File: src/rtl/mul_pkg.sv
// mul_pkg: shared FSM state type, default operand width and integer condition code
// bit positions for the iterative multiplier.
package mul_pkg;
    typedef enum logic [1:0] {IDLE, BUSY, FIX} mul_state_t;
    localparam int MUL_WIDTH = 32;
    localparam int ICC_N = 3;
    localparam int ICC_Z = 2;
    localparam int ICC_V = 1;
    localparam int ICC_C = 0;
endpackage

File: src/rtl/twos_negate.sv
// twos_negate: combinational conditional two's-complement negation, used for operand
// magnitudes and for the final sign correction of the product.
module twos_negate #(
    parameter int W = 32
) (
    input  logic         en_i,
    input  logic [W-1:0] x_i,
    output logic [W-1:0] y_o
);
    assign y_o = en_i ? -x_i : x_i;
endmodule

File: src/rtl/seq_multiplier.sv
// seq_multiplier: radix-2 shift-add UMUL/SMUL with start/busy/done handshake and icc flags.
// Define EARLY_TERMINATE_EN to finish as soon as the remaining multiplier bits are all zero.
module seq_multiplier
    import mul_pkg::*;
#(
    parameter int WIDTH = MUL_WIDTH,
    parameter int CNT_W = $clog2(WIDTH + 1)
) (
    input  logic                 clk,
    input  logic                 reset,
    input  logic                 start,
    input  logic                 signed_mode,
    input  logic [WIDTH-1:0]     a,
    input  logic [WIDTH-1:0]     b,
    output logic                 busy,
    output logic                 done,
    output logic [2*WIDTH-1:0]   product,
    output logic                 icc_n,
    output logic                 icc_z,
    output logic                 icc_v,
    output logic                 icc_c
);
    mul_state_t           state_q, state_d;
    logic [2*WIDTH-1:0]   acc_q, acc_d, mcand_q, mcand_d, product_q, product_d, res;
    logic [WIDTH-1:0]     mplier_q, mplier_d, a_mag, b_mag;
    logic [CNT_W-1:0]     cnt_q, cnt_d;
    logic [3:0]           icc_q, icc_d;
    logic                 neg_q, neg_d, done_q, done_d;

    twos_negate #(.W(WIDTH)) u_neg_a (.en_i(signed_mode & a[WIDTH-1]), .x_i(a), .y_o(a_mag));
    twos_negate #(.W(WIDTH)) u_neg_b (.en_i(signed_mode & b[WIDTH-1]), .x_i(b), .y_o(b_mag));
    twos_negate #(.W(2*WIDTH)) u_neg_p (.en_i(neg_q), .x_i(acc_q), .y_o(res));

    always_ff @(posedge clk or posedge reset) begin
        if (reset) begin
            state_q   <= IDLE;
            acc_q     <= '0;
            mcand_q   <= '0;
            mplier_q  <= '0;
            cnt_q     <= '0;
            neg_q     <= 1'b0;
            done_q    <= 1'b0;
            product_q <= '0;
            icc_q     <= '0;
        end else begin
            state_q   <= state_d;
            acc_q     <= acc_d;
            mcand_q   <= mcand_d;
            mplier_q  <= mplier_d;
            cnt_q     <= cnt_d;
            neg_q     <= neg_d;
            done_q    <= done_d;
            product_q <= product_d;
            icc_q     <= icc_d;
        end
    end

    always_comb begin
        state_d   = state_q;
        acc_d     = acc_q;
        mcand_d   = mcand_q;
        mplier_d  = mplier_q;
        cnt_d     = cnt_q;
        neg_d     = neg_q;
        done_d    = 1'b0;
        product_d = product_q;
        icc_d     = icc_q;
        case (state_q)
            IDLE: if (start) begin
                acc_d    = '0;
                mcand_d  = {{WIDTH{1'b0}}, a_mag};
                mplier_d = b_mag;
                cnt_d    = CNT_W'(WIDTH);
                neg_d    = signed_mode & (a[WIDTH-1] ^ b[WIDTH-1]);
                state_d  = BUSY;
            end
            BUSY: begin
                acc_d    = mplier_q[0] ? acc_q + mcand_q : acc_q;
                mcand_d  = mcand_q << 1;
                mplier_d = mplier_q >> 1;
                cnt_d    = cnt_q - CNT_W'(1);
`ifdef EARLY_TERMINATE_EN
                state_d  = (cnt_d == '0 || mplier_d == '0) ? FIX : BUSY;
`else
                state_d  = (cnt_d == '0) ? FIX : BUSY;
`endif
            end
            FIX: begin
                product_d    = res;
                icc_d[ICC_N] = res[WIDTH-1];
                icc_d[ICC_Z] = ~|res[WIDTH-1:0];
                done_d       = 1'b1;
                state_d      = IDLE;
            end
            default: state_d = IDLE;
        endcase
    end

    // V and C are architecturally zero for the multiply instructions
    assign busy    = state_q != IDLE;
    assign done    = done_q;
    assign product = product_q;
    assign icc_n   = icc_q[ICC_N];
    assign icc_z   = icc_q[ICC_Z];
    assign icc_v   = 1'b0;
    assign icc_c   = 1'b0;
endmodule

File: config.mk
export PLATFORM = asap7
export DESIGN_NAME = seq_multiplier
export DESIGN_NICKNAME = d
export VERILOG_FILES = /design/src/rtl/mul_pkg.sv /design/src/rtl/twos_negate.sv /design/src/rtl/seq_multiplier.sv
export SDC_FILE = /design/constraint.sdc
export NUM_CORES = 1
export LEC_CHECK = 0
export BUFFER_PORTS_ARGS = -buffer_cell BUFx2_ASAP7_75t_R
export CAP_MARGIN = 20
export CORE_AREA = 1 1 25.7 25.9
export CORNER = TC
export DETAILED_ROUTE_END_ITERATION = 10
export DIE_AREA = 0 0 26.7 26.9
export PLACE_DENSITY = 0.74
export SETUP_SLACK_MARGIN = 30.0
export SLEW_MARGIN = 20
export SYNTH_ARGS = -nofsm -noshare
export SYNTH_HDL_FRONTEND = slang
export SYNTH_SLANG_ARGS = --single-unit
File: constraint.sdc
# times in ps, capacitances in fF
create_clock -name clk -period 930 [get_ports clk]
set_input_delay 186 -clock clk [delete_from_list [all_inputs] [get_ports clk]]
set_output_delay 186 -clock clk [all_outputs]
set_load 10 [all_outputs]
Yosys cells after proc, flatten, opt, wreduce, memory -nomap -nowiden
Index checks and enable logic that the tools add are counted.
{"block": "op_classes", "n_reduce_logical": 9, "bitwise_logic": 4, "muxes": 16, "eq_ne": 4, "addsub": 5}
{"cell": "$mux W64", "n": 4}
{"cell": "$pmux W64 S2", "n": 2}
{"cell": "$mux W32", "n": 3}
{"cell": "$add A64 B64 Y64", "n": 1}
{"cell": "$neg A32 Y32", "n": 2}
{"cell": "$neg A64 Y64", "n": 1}
{"cell": "$pmux W32 S2", "n": 1}
{"cell": "$reduce_or A32 Y1", "n": 1}
{"cell": "$pmux W6 S2", "n": 1}
{"cell": "$logic_not A6 Y1", "n": 1}
{"cell": "$mux W6", "n": 1}
{"cell": "$sub A6 B1 Y6 const B", "n": 1}
{"cell": "$mux W2", "n": 2}
{"cell": "$ne A2 B2 Y1 const B", "n": 2}
{"cell": "$pmux W2 S2", "n": 1}
{"cell": "$reduce_and A2 Y1", "n": 2}
{"cell": "$reduce_bool A2 Y1", "n": 2}
{"cell": "$and A1 B1 Y1", "n": 3}
{"cell": "$reduce_and A3 Y1", "n": 1}
{"cell": "$eq A2 B1 Y1 const B", "n": 1}
{"cell": "$eq A2 B2 Y1 const B", "n": 1}
{"cell": "$logic_not A2 Y1", "n": 1}
{"cell": "$logic_not A1 Y1", "n": 1}
{"cell": "$mux W1", "n": 1}
{"cell": "$xor A1 B1 Y1", "n": 1}
{"block": "totals", "word_cells": 47, "ff_bits": 236, "inputBits": 68, "output_inout_bits": 70}

Longest topological paths before layout
Gate-level depths: netlist of the first run.
{"block": "logic_depth", "word_depth": 4, "ltp_mapped": 12, "ltp_nobuf": 11}

Cells and area by module
From an unflattened synthesis of the first run, not the netlist that was laid out.
{"block": "hier_totals", "hier_cells": 2379, "area_unflattened_um2": 314.884}
{"mod": "seq_multiplier", "cells_per_inst": 1930, "area_per_inst_um2": 260.020, "n_inst": 1, "seq_area_each_um2": 89.084}
{"mod": "twos_negate at u_neg_p", "cells_per_inst": 241, "area_per_inst_um2": 28.271, "n_inst": 1, "seq_area_each_um2": 0.000}
{"mod": "twos_negate at u_neg_a ...", "cells_per_inst": 104, "area_per_inst_um2": 13.297, "n_inst": 2, "seq_area_each_um2": 0.000}

Worst setup path after synthesis of the first run
OpenSTA, ideal clock, no wires.
{"block": "synth_path", "path_type": "input to register", "start": "input port a[3]", "end": "register mcand_q[25]", "t_arrival_ps": 527.4, "n_path_buf": 0, "setup_slack_ps": 383.4, "stages": 9, "required_time_ps": 910.9, "setup_ps": 19.1, "cell_sequence": "OR5x1 -> OR5x1 -> OR4x1 -> OR3x1 -> OR3x1 -> OA21x2 -> XOR2x2 -> AO21x1 -> AO21x1"}
{"block": "synth_via", "elab_chain_cells": 4}
{"element": "start: declaration", "line": "seq_multiplier.sv:13", "text": "input logic [WIDTH-1:0] a,"}
{"element": "$neg A32 Y32", "line": "twos_negate.sv:10", "text": "assign y_o = en_i ? -x_i : x_i;"}
{"element": "$mux W32", "line": "twos_negate.sv:10"}
{"element": "$mux W64", "line": "seq_multiplier.sv:69", "text": "IDLE: if (start) begin"}
{"element": "$pmux W64 S2", "line": "seq_multiplier.sv:68", "text": "case (state_q)"}
{"element": "end signal: assignment", "line": "seq_multiplier.sv:48", "text": "mcand_q <= mcand_d;"}
{"element": "end: declaration", "line": "seq_multiplier.sv:24", "text": "logic [2*WIDTH-1:0] acc_q, acc_d, mcand_q, mcand_d, product_q, product_d, res;"}
No other way between the ends. The select of a mux whose other input is x is not followed.
A chain may end at the register's enable or synchronous reset.

Worst setup path in the final report of the first run
{"block": "layout_path", "start": "register state_q[1]", "end": "register icc_q[2]"}
{"block": "layout_via", "elab_chain_cells": 1}
{"element": "start: declaration", "line": "seq_multiplier.sv:23", "text": "mul_state_t state_q, state_d;"}
{"element": "start signal: assignment", "line": "seq_multiplier.sv:46", "text": "state_q <= state_d;"}
{"element": "$eq A2 B2 Y1", "line": "seq_multiplier.sv:68"}
{"element": "end signal: assignment", "line": "seq_multiplier.sv:54", "text": "icc_q <= icc_d;"}
{"element": "end: declaration", "line": "seq_multiplier.sv:27", "text": "logic [3:0] icc_q, icc_d;"}
No other way between the ends.

==> qor.txt, run 1 <==
Status -> complete, no violations
Top delay family on crit path -> buffers and inverters
VDD IR-drop max -> 4.94 mV
Multi-input logic area -> 188 um2
Port bufs -> 135
IO Pins -> 138
Seq/Total Area, Yosys -> 0.297
Site row count -> 91
Post-synthesis compound-gate area fraction -> 0.287
Hold Vio Cnt, Final -> 0
FF+latch area -> 89.1 um2
Residual DRC count -> 0
DR iter-0 viols -> 567
Number of setup buffers added after CTS -> 0
Largest area contributor in the netlist -> DFFASRHQNx1
RSZ-0062 raised after global routing -> false
Final setup viols -> 0
Netlist cell types -> 51
Most frequent cells after synthesis -> AO21x1, DFFASRHQNx1, AND2x2
Area Growth Syn to Fin -> 6.10%
Share of layout cells above drive strength 1 -> 0.363
Post-CTS resize count -> 0
Ys Warns -> 1
Fmax -> 1650 MHz
Clk sinks -> 235
Hpwl dp -> 5.22 mm
Worst Tran Pin Value -> 232 ps
Worst Reg2Reg Path Length in Cells -> 6
Main synth FF type -> DFFASRHQNx1
Setup slack, reg-to-reg -> 324 ps
Total gr overflow -> 0
Reg power frac -> 0.271
CTS tree -> built
Final GP Congestion -> 0.638
Hold_buf cts -> 0
P per Cell Area -> 7900 nW/um2
Post-synth top area share -> 0.297
Die area -> 718 um2
Syn_area_per_cell -> 0.133 um2
DIE HEIGHT -> 26.9 um
Synth Instances -> 2260
Worst skew pair latency -> 88 ps
Comb power frac -> 0.631
Total global-route track usage -> 0.112
Clk root buf -> BUFx8
Min-delay worst type -> flip-flop to flip-flop
Pre-antenna DRT Iters -> 4
Synth Register Bits -> 235
CP Cell Sequence -> INVx1, NAND2x1, INVx2, BUFx3, AND3x1, AO21x1
Largest family of logic cells by synthesized area -> compound AO/OA/AOI/OAI gates
R2r startpoint -> state_q[1]
Startpoint types -> flip-flop
Hold Path Origin -> mplier_q[12]
Static leakage -> 0.245 uW
Final period util -> 0.652
Clock Path Buffers -> 3
Antenna diodes -> 0
Worst Setup End Kind -> flip-flop
WP buf/inv -> 3
Int Pwr -> 1310 uW
TNS Setup -> 0 ps
Worst path max stage delay -> 121 ps
Relative slew slack -> 0.274
Final WL -> 6.90 mm
Adder-cell area share of the yosys netlist -> 0.0142
Post-Syn Area -> 300 um2
Clock-pin slew on the worst setup and hold paths -> 16 ps
Via-to-Cell Ratio -> 8.34
Initial Util -> 0.496
Via count -> 22200
Simple logic cell fraction of the synthesized area -> 0.199
Sw Share -> 0.478
FILL cells -> 3099
Largest net degree at the start of global routing -> 114
Max cap viols -> 0
H-tree level count -> 1
Worst Path Arrival -> 682 ps
First-pass GRT wire length -> 10.5 mm
Largest cells by area after synthesis -> DFFASRHQNx1, AO21x1, XNOR2x2, XOR2x2, AND2x2
Max FO, Critical Path -> 42
Vias in the first global route -> 19500
Share of synthesized flip-flops with an asynchronous set or reset -> 1.00
XOR/XNOR Fraction of Synth Area -> 0.125
Total Power -> 2520 uW
Die Wd -> 26.7 um
P_sw -> 1200 uW
Clock network fraction of total power -> 0.099
Final min period -> 606 ps
ANT nets after route -> 0
Final setup skew -> 9.07 ps
Layout Nets -> 2540
Data required time of the worst path -> 1006 ps
Crit Path Category -> flip-flop to flip-flop
Top-count cell post-synth -> AO21x1
Crit path max-delay cell type -> NAND2x1
Total core area -> 605 um2
Cts bufs inserted -> 16
Hold Crit Depth -> 1
DR WL/cell -> 2.59 um
Hold Crit Endpoint -> mplier_q[12]
Pins Over Slew Limit -> 0
R2R Path End -> icc_q[2]
==> final cells by class <==
| cell class | count | area share |
|---|---|---|
| tie cells | 237 | 0.0325 |
| multi-input cells | 1659 | 0.589 |
| clock buffers | 23 | 0.0187 |
| clock inverters | 4 | 0.00105 |
| well taps | 182 | 0.0167 |
| inverters | 168 | 0.0232 |
| repair buffers | 154 | 0.0392 |
| flip-flops and latches | 235 | 0.280 |
==> stage by stage <==
step | hold slack, ps | utilization | setup WS, ps | cell area, um2 | cells
floorplan | 54.0 | - | 97.0 | 311 | 2495
global placement | 55.6 | 0.515 | 344 | 311 | 2632
detailed placement | 56.2 | 0.515 | 338 | 311 | 2632
CTS | 55.9 | 0.525 | 350 | 318 | 2659
global route | 57.2 | 0.527 | 304 | 319 | 2662
finish | 55.6 | 0.527 | 324 | 319 | 2662
==> placed cells by master (no fill, tap or decap), drive strengths merged, types with 79 or more instances in the layout <==
cell type	synthesis	layout
AND2	171	171
AND3	81	81
AO21	259	259
BUF	196	177
DFFASRHQN	235	235
INV	168	172
NAND2	79	79
OA21	135	135
OAI21	115	115
TIEHI	1	235
XNOR2	130	130
XOR2	104	104
==> logic make-up (layout without fill, tap and decap cells) <==
kind of cell / after synthesis / count (layout)
compound gates: 751 / 751
simple gates: 642 / 642
other cells: 2 / 237
buf+inv: 364 / 349
fa+ha+maj: 32 / 32
xor+xnor: 234 / 234
flops: 235 / 235
==> layer usage <==
| layer | track usage | vias to the layer above | wire length (um) |
|---|---|---|---|
| M1 | - | 8112 | - |
| M2 | 0.268 | 12500 | 2470 |
| M3 | 0.233 | 1427 | 3480 |
| M4 | 0.0241 | 152 | 767 |
| M5 | 0.0219 | 2 | 182 |
| M6 | 0 | 0 | 0 |
| M7 | 0 | - | 0 |
==> power groups by stage <==
stage	clock [uW]	sequential [uW]	combinational (uW)
floorplan	0	499	1630
global placement	0	680	1550
detailed placement	0	684	1570
CTS	250	678	1570
global route	258	694	1650
finish	248	682	1590
==> worst max path at each step <==
stage | from | to | slack (ps) | cells after the start
4_1_cts | state_q[1] | icc_q[2] | 350 | 6
3_3_place_gp | a[3] | mcand_q[25] | 344 | 10
5_1_grt | state_q[1] | icc_q[2] | 304 | 6
2_1_floorplan | reset | acc_q[0] | 97 | 1
3_5_place_dp | a[3] | mcand_q[25] | 338 | 10
6_report | state_q[1] | icc_q[2] | 324 | 6
==> flip-flops by register name, indices dropped and copies added, names as in the netlist <==
name,flops
state_q,2
mplier_q,32
icc_q,1
cnt_q,6
product,64
done,1
mcand_q,64
acc_q,64
neg_q,1
(Power assumes the default switching activity.)
==> run 2: changes to the inputs <==
- ABC_AREA: default -> 1
- CORE_AREA: 1 1 25.7 25.9 -> 1 1 25.9 26.1
- DIE_AREA: 0 0 26.7 26.9 -> 0 0 26.9 27.1
- PLACE_DENSITY: 0.74 -> 0.77
- clock period: 930 -> 510 ps (I/O delays scaled with it)
==> run 2 against run 1 <==
  * First-iteration DRC count fell by 9.2%
  * Clock skew rose by 2.0 ps
  * Total power rose by 89%
  * Utilization rose by 1.2 points
  * Routed wire length fell by 1.1%
  * Non-clock buffer count rose by 7
  * Worst setup slack got worse by 200 ps
  * Combinational power rose by 100%
  * Clock power rose by 89%
  * Die area rose by 1.5%
  * Critical path type unchanged
  * Largest cell class unchanged
==> qor.txt, run 2 <==
Worst Tran Pin Value -> 205 ps (was 232 ps)
First-pass GRT wire length -> 10.6 mm (was 10.5 mm)
Pins Over Slew Limit -> 0 (unchanged)
Worst path max stage delay -> 97 ps (was 121 ps)
DR WL/cell -> 2.30 um (was 2.59 um)
Total gr overflow -> 0 (unchanged)
TNS Setup -> 0 ps (unchanged)
IO Pins -> 138 (unchanged)
Final min period -> 391 ps (was 606 ps)
Top-count cell post-synth -> INVx1 (was AO21x1)
M3 WL -> 3.36 mm (was 3.48 mm)
Final period util -> 0.766 (was 0.652)
DR iter-0 viols -> 515 (was 567)
Worst Setup End Kind -> flip-flop (unchanged)
RSZ-0062 raised after global routing -> false (unchanged)
Via-to-Cell Ratio -> 7.44 (was 8.34)
Syn_area_per_cell -> 0.124 um2 (was 0.133 um2)
Post-synth top area share -> 0.291 (was 0.297)
Crit Path Category -> flip-flop to flip-flop (unchanged)
Port bufs -> 135 (unchanged)
Startpoint types -> flip-flop (unchanged)
Status -> complete, no violations (unchanged)
Clock Path Buffers -> 3 (unchanged)
Top delay family on crit path -> compound AO/OA/AOI/OAI gates (was buffers and inverters)
Crit path max-delay cell type -> DFFASRHQNx1 (was NAND2x1)
Min-delay worst type -> primary input to async pin (was flip-flop to flip-flop)
Initial Util -> 0.497 (was 0.496)
Clk sinks -> 235 (unchanged)
Crit path top cell by count -> OAI21x1
Hold_buf cts -> 0 (unchanged)
M4 wire length -> 744 um (was 767 um)
P per Cell Area -> 14300 nW/um2 (was 7900 nW/um2)
Ys Warns -> 1 (unchanged)
Data required time of the worst path -> 571 ps (was 1006 ps)
Seq/Total Area, Yosys -> 0.291 (was 0.297)
Largest area contributor in the netlist -> DFFASRHQNx1 (unchanged)
Total core area -> 617 um2 (was 605 um2)
Final WL -> 6.82 mm (was 6.90 mm)
Netlist cell types -> 44 (was 51)
Die Wd -> 26.9 um (was 26.7 um)
Worst Path Arrival -> 452 ps (was 682 ps)
Final GP Congestion -> 0.634 (was 0.638)
Most frequent cells after synthesis -> INVx1, NOR2x1, OAI21x1 (was AO21x1, DFFASRHQNx1, AND2x2)
Total Power -> 4760 uW (was 2520 uW)
Share of synthesized flip-flops with an asynchronous set or reset -> 1.00 (unchanged)
Most frequent cells in the layout -> INVx1, NOR2x1, OAI21x1 (was AO21x1, DFFASRHQNx1, TIEHIx1)
DIE HEIGHT -> 27.1 um (was 26.9 um)
VDD IR-drop max -> 4.95 mV (was 4.94 mV)
Max FO, Critical Path -> 8 (was 42)
Via count -> 22100 (was 22200)
Worst setup margin -> 119 ps (was 324 ps)
Largest cells by area after synthesis -> DFFASRHQNx1, OAI21x1, XOR2x2, NOR2x1, AOI21x1 (was DFFASRHQNx1, AO21x1, XNOR2x2, XOR2x2, AND2x2)
Max cap viols -> 0 (unchanged)
Commonest non-fill, non-tap cell in the layout -> INVx1 (was AO21x1)
Synth Register Bits -> 235 (unchanged)
Die area -> 729 um2 (was 718 um2)
Worst skew pair latency -> 90 ps (was 88 ps)
Fmax -> 2560 MHz (was 1650 MHz)
Pre-antenna DRT Iters -> 5 (was 4)
Residual DRC count -> 0 (unchanged)
Main synth FF type -> DFFASRHQNx1 (unchanged)
Hold Vio Cnt, Final -> 0 (unchanged)
Layout Nets -> 2840 (was 2540)
Hpwl dp -> 5.57 mm (was 5.22 mm)
H-tree level count -> 1 (unchanged)
Post-CTS resize count -> 0 (unchanged)
ANT nets after route -> 0 (unchanged)
WL M2 -> 2.54 mm (was 2.47 mm)
WP buf/inv -> 2 (was 3)
Site row count -> 92 (was 91)
Antenna diodes -> 0 (unchanged)
Cts bufs inserted -> 16 (unchanged)
Clock-pin slew on the worst setup and hold paths -> 24 ps (was 16 ps)
Area Growth Syn to Fin -> 8.48% (was 6.10%)
Vias in the first global route -> 20300 (was 19500)
Clk root buf -> BUFx8 (unchanged)
Final setup skew -> 11.1 ps (was 9.07 ps)
Number of setup buffers added after CTS -> 0 (unchanged)
Largest net degree at the start of global routing -> 94 (was 114)
Total global-route track usage -> 0.112 (about the same)
Static leakage -> 0.243 uW (was 0.245 uW)
Post-Syn Area -> 306 um2 (was 300 um2)
Worst slack, placed -> 97.2 ps (was 338 ps)
Relative slew slack -> 0.360 (was 0.274)
CTS tree -> built (unchanged)
CP Cell Sequence -> NOR2x2, INVx3, NAND2x2, NOR2x1, AOI21x1, NOR2x2, INVx2, AOI21x1, OAI21x1, OAI21x1, XNOR2x1, OAI21x1 (was INVx1, NAND2x1, INVx2, BUFx3, AND3x1, AO21x1)
Final setup viols -> 0 (unchanged)
Share of layout cells above drive strength 1 -> 0.224 (was 0.363)
Synth Instances -> 2465 (was 2260)
run 2: path summary, 6_finish.rpt:
kind | startpoint | endpoint | slack [ps] | depth (start not counted)
setup / recovery | acc_q[3] | acc_q[40] | 119 | 12
hold / removal | reset | product[14] | 27 | 2
setup reg to reg | acc_q[3] | acc_q[40] | 119 | 12
hold reg to reg | mplier_q[25] | mplier_q[25] | 56 | 1
max in group asynchronous | reset | mcand_q[45] | 323 | 4
min in group clk | b[31] | mplier_q[31] | 44 | 3
run 2: worst register-to-register path, delay by kind of cell, from the launching register on:
kind | cells | stage delay, ps
AND/OR/NAND/NOR | 4 | 88
flip-flops | 1 | 97
buffers and inverters | 2 | 25
AO/OA/AOI/OAI | 5 | 125
XOR/XNOR | 1 | 26
run 2: layer usage:
| metal | up-vias | global-route usage | share of wire |
|---|---|---|---|
| M5 | 6 | 0.0189 | 0.025 |
| M7 | - | 0.000922 | 0.00044 |
| M2 | 12200 | 0.272 | 0.37 |
| M6 | 4 | 0.0000848 | 0.00059 |
| M3 | 1418 | 0.230 | 0.49 |
| M1 | 8299 | - | - |
| M4 | 149 | 0.0210 | 0.11 |
run 2: logic make-up after synthesis:
kind of cell / synth area share
simple gates: 0.247
xor+xnor: 0.114
buf+inv: 0.0863
fa+ha+maj: 0.00114
flops: 0.291
other cells: 0.000286
compound gates: 0.261
run 2: through the flow:
step	hold WS (ps)	instance area (um2)	util	std cells
after floorplan	54.5	317	-	2700
after global placement	56.3	325	0.527	2936
after CTS	39.6	332	0.538	2964
after detailed placement	56.6	325	0.527	2936
after global routing	22.5	332	0.539	2965
final	27.1	332	0.539	2965
run 2: cell type report:
type | count | area, um2
Tie cell | 237 | 10.4
Clock buffer | 24 | 6.36
Timing Repair Buffer | 161 | 12.8
Fill cell | 3112 | 285
Multi-Input combinational cell | 1738 | 191
Clock inverter | 4 | 0.554
Tap cell | 184 | 5.37
Inverter | 382 | 17.1
Sequential cell | 235 | 89.1
run 2: where the power goes:
group	switching, uW	internal [uW]	total [uW]
Sequential	312	787	1100
Clock	205	264	469
Combinational	1860	1330	3190
Total	2380	2380	4760
==> run 3: changes to the inputs <==
- ABC_AREA: 1 -> 0
- CORE_AREA: 1 1 25.9 26.1 -> 1 1 25.7 25.9
- DIE_AREA: 0 0 26.9 27.1 -> 0 0 26.7 26.9
- clock period: 510 -> 322 ps (I/O delays scaled with it)
==> run 3 against run 2 <==
  * The flow now finishes with violations (max-slew violations, negative setup slack)
  * Routed wire length up 13%
  * Via count grew 12%
  * Non-clock buffer count up 494
  * Critical path type unchanged
==> qor.txt, run 3 (same netlist as run 1, synthesis figures left out) <==
DR WL/cell -> 2.43 um (was 2.30 um)
M4 wire length -> 1.17 mm (was 744 um)
Die area -> 718 um2 (was 729 um2)
Status -> complete, but fails checks (was complete, no violations)
DIE HEIGHT -> 26.9 um (was 27.1 um)
Final setup viols -> 178 (was 0)
Hold WS -> 5.60 ps (was 27.1 ps)
IO Pins -> 138 (unchanged)
Setup slack, reg-to-reg -> -107 ps (was 119 ps)
CTS tree -> built (unchanged)
Pre-antenna DRT Iters -> 5 (unchanged)
Max cap viols -> 0 (unchanged)
Final WL -> 7.70 mm (was 6.82 mm)
Hpwl dp -> 6.06 mm (was 5.57 mm)
Top delay family on crit path -> compound AO/OA/AOI/OAI gates (unchanged)
Total core area -> 605 um2 (was 617 um2)
Via count -> 24800 (was 22100)
Clk root buf -> BUFx8 (unchanged)
CP startpoint -> acc_q[1] (was acc_q[3])
Critical path depth in cells -> 11 (was 12)
Static leakage -> 0.335 uW (was 0.243 uW)
Final period util -> 1.33 (was 0.766)
WL M2 -> 2.58 mm (was 2.54 mm)
Residual DRC count -> 0 (unchanged)
Commonest non-fill, non-tap cell in the layout -> BUFx3 (was INVx1)
Total global-route track usage -> 0.125 (was 0.112)
Clock-pin slew on the worst setup and hold paths -> 17 ps (was 24 ps)
Worst path max stage delay -> 79 ps (was 97 ps)
R2R Path End -> acc_q[58] (was acc_q[40])
Port bufs -> 135 (unchanged)
Cts bufs inserted -> 15 (was 16)
Final min period -> 429 ps (was 391 ps)
Vias in the first global route -> 22200 (was 20300)
Layout Nets -> 3041 (was 2840)
Worst setup margin -> -107 ps (was 119 ps)
VDD IR-drop max -> 9.61 mV (was 4.95 mV)
FILL cells -> 2941 (was 3112)
Largest net degree at the start of global routing -> 125 (was 94)
Clock Path Buffers -> 3 (unchanged)
M3 WL -> 3.77 mm (was 3.36 mm)
P per Cell Area -> 22900 nW/um2 (was 14300 nW/um2)
Crit path capture -> acc_q[58] (was acc_q[40])
Hold Vio Cnt, Final -> 0 (unchanged)
Worst skew pair latency -> 90 ps (about the same)
RSZ-0062 raised after global routing -> true (was false)
TNS Setup -> -8670 ps (was 0 ps)
R2r startpoint -> acc_q[1] (was acc_q[3])
Worst Tran Pin Value -> 375 ps (was 205 ps)
Initial Util -> 0.496 (was 0.497)
Most frequent cells in the layout -> BUFx3, AO21x1, DFFASRHQNx1, TIEHIx1, AND2x2 (was INVx1, NOR2x1, OAI21x1)
Share of layout cells above drive strength 1 -> 0.482 (was 0.224)
Failing checks -> max-slew violations, negative setup slack
WP buf/inv -> 1 (was 2)
Site row count -> 91 (was 92)
Final GP Congestion -> 0.641 (was 0.634)
Final setup skew -> 9.29 ps (was 11.1 ps)
CP Cell Sequence -> INVx2, FAx1, OA21x2, OAI22x1, AO32x1, AO32x1, OA31x2, OR5x1, OA211x2, OAI21x1, OA21x2 (was NOR2x2, INVx3, NAND2x2, NOR2x1, AOI21x1, NOR2x2, INVx2, AOI21x1, OAI21x1, OAI21x1, XNOR2x1, OAI21x1)
Worst Setup End Kind -> flip-flop (unchanged)
Antenna diodes -> 0 (unchanged)
ANT nets after route -> 0 (unchanged)
Pins Over Slew Limit -> 27 (was 0)
Max FO, Critical Path -> 6 (was 8)
Relative slew slack -> -0.172 (was 0.360)
Crit Path Category -> flip-flop to flip-flop (unchanged)
Area Growth Syn to Fin -> 23.1% (was 8.48%)
H-tree level count -> 1 (unchanged)
Clk sinks -> 235 (unchanged)
Fmax -> 2330 MHz (was 2560 MHz)
Min-delay worst type -> primary input to flip-flop (was primary input to async pin)
Via-to-Cell Ratio -> 7.83 (was 7.44)
Total gr overflow -> 0 (unchanged)
Worst Path Arrival -> 496 ps (was 452 ps)
DR iter-0 viols -> 859 (was 515)
Worst Reg2Reg Path Length in Cells -> 11 (was 12)
First-pass GRT wire length -> 11.7 mm (was 10.6 mm)
Crit path max-delay cell type -> DFFASRHQNx1 (unchanged)
Die Wd -> 26.7 um (was 26.9 um)
Data required time of the worst path -> 389 ps (was 571 ps)
Worst slack, placed -> -101 ps (was 97.2 ps)
Startpoint types -> flip-flop (unchanged)
[run 3: cell types whose count changed in the layout (fill, tap and decap cells not counted), moves of 41 or more]
cell	change
BUFx3	+436
NOR2x1	-209
INVx1	-201
AOI21x1	-138
NAND2x1	-135
OAI21x1	-123
OA21x2	+103
XNOR2x2	+79
AO21x1	+60
AND4x1	+58
XOR2x2	-54
BUFx6f	+52
AND2x2	+51
OR2x2	+41
[run 3: metal layers]
metal,share of wire,vias to the layer above,global-route usage
M1,-,9114,-
M2,0.33,13600,0.304
M3,0.49,1949,0.254
M4,0.15,140,0.0336
M5,0.022,6,0.0188
M6,0.0018,0,0
M7,0,-,0
[run 3: timing repair]
item,4_1_cts,5_1_grt
endpoints found under the hold margin,33,0
pin swaps,110,69
setup buffers,31,20
gates cloned,1,0
setup endpoints to repair,181,191
resized for setup,75,43
hold buffers,2,0
[run 3: how the worst min path moves through the flow]
| stage | from | to | slack, ps | depth (start not counted) |
|---|---|---|---|---|
| 3_3_place_gp | mplier_q[2] | mplier_q[2] | 56 | 1 |
| 2_1_floorplan | mplier_q[11] | mplier_q[11] | 54 | 1 |
| 5_1_grt | b[31] | mplier_q[31] | 3 | 2 |
| 6_report | b[31] | mplier_q[31] | 6 | 2 |
| 3_5_place_dp | mplier_q[22] | mplier_q[22] | 56 | 1 |
| 4_1_cts | b[31] | mplier_q[31] | 1 | 2 |
[run 3: power by group]
| part | switching, uW | internal (uW) | total [uW] |
|---|---|---|---|
| logic | 3230 | 3040 | 6270 |
| registers | 254 | 1260 | 1510 |
| clock network | 331 | 343 | 674 |
| total | 3820 | 4640 | 8460 |
[run 3: cell type report]
cell class	instances	area (um2)	share of cell area
Clock buffer	19	5.06	0.0137
Clock inverter	6	0.889	0.00241
Inverter	168	7.48	0.0202
Multi-Input combinational cell	1660	191	0.517
Sequential cell	235	89.1	0.241
Tap cell	182	5.31	0.0144
Tie cell	237	10.4	0.0280
Timing Repair Buffer	655	60.4	0.163
[run 3: worst register-to-register path: stages (launching register included)]
cell and delay [ps]:
DFFASRHQNx1 79, INVx2 19, FAx1 32, OA21x2 30, OAI22x1 17, AO32x1 37
AO32x1 40, OA31x2 33, OR5x1 47, OA211x2 41, OAI21x1 13, OA21x2 24
[run 3: metrics by stage]
step | std cells | util | cell area (um2) | power (uW)
after floorplan | 2495 | - | 312 | 6170
after global placement | 3083 | 0.584 | 353 | 7390
after detailed placement | 3083 | 0.584 | 353 | 7490
after CTS | 3142 | 0.605 | 366 | 8310
after global routing | 3162 | 0.611 | 370 | 8690
final | 3162 | 0.611 | 370 | 8460
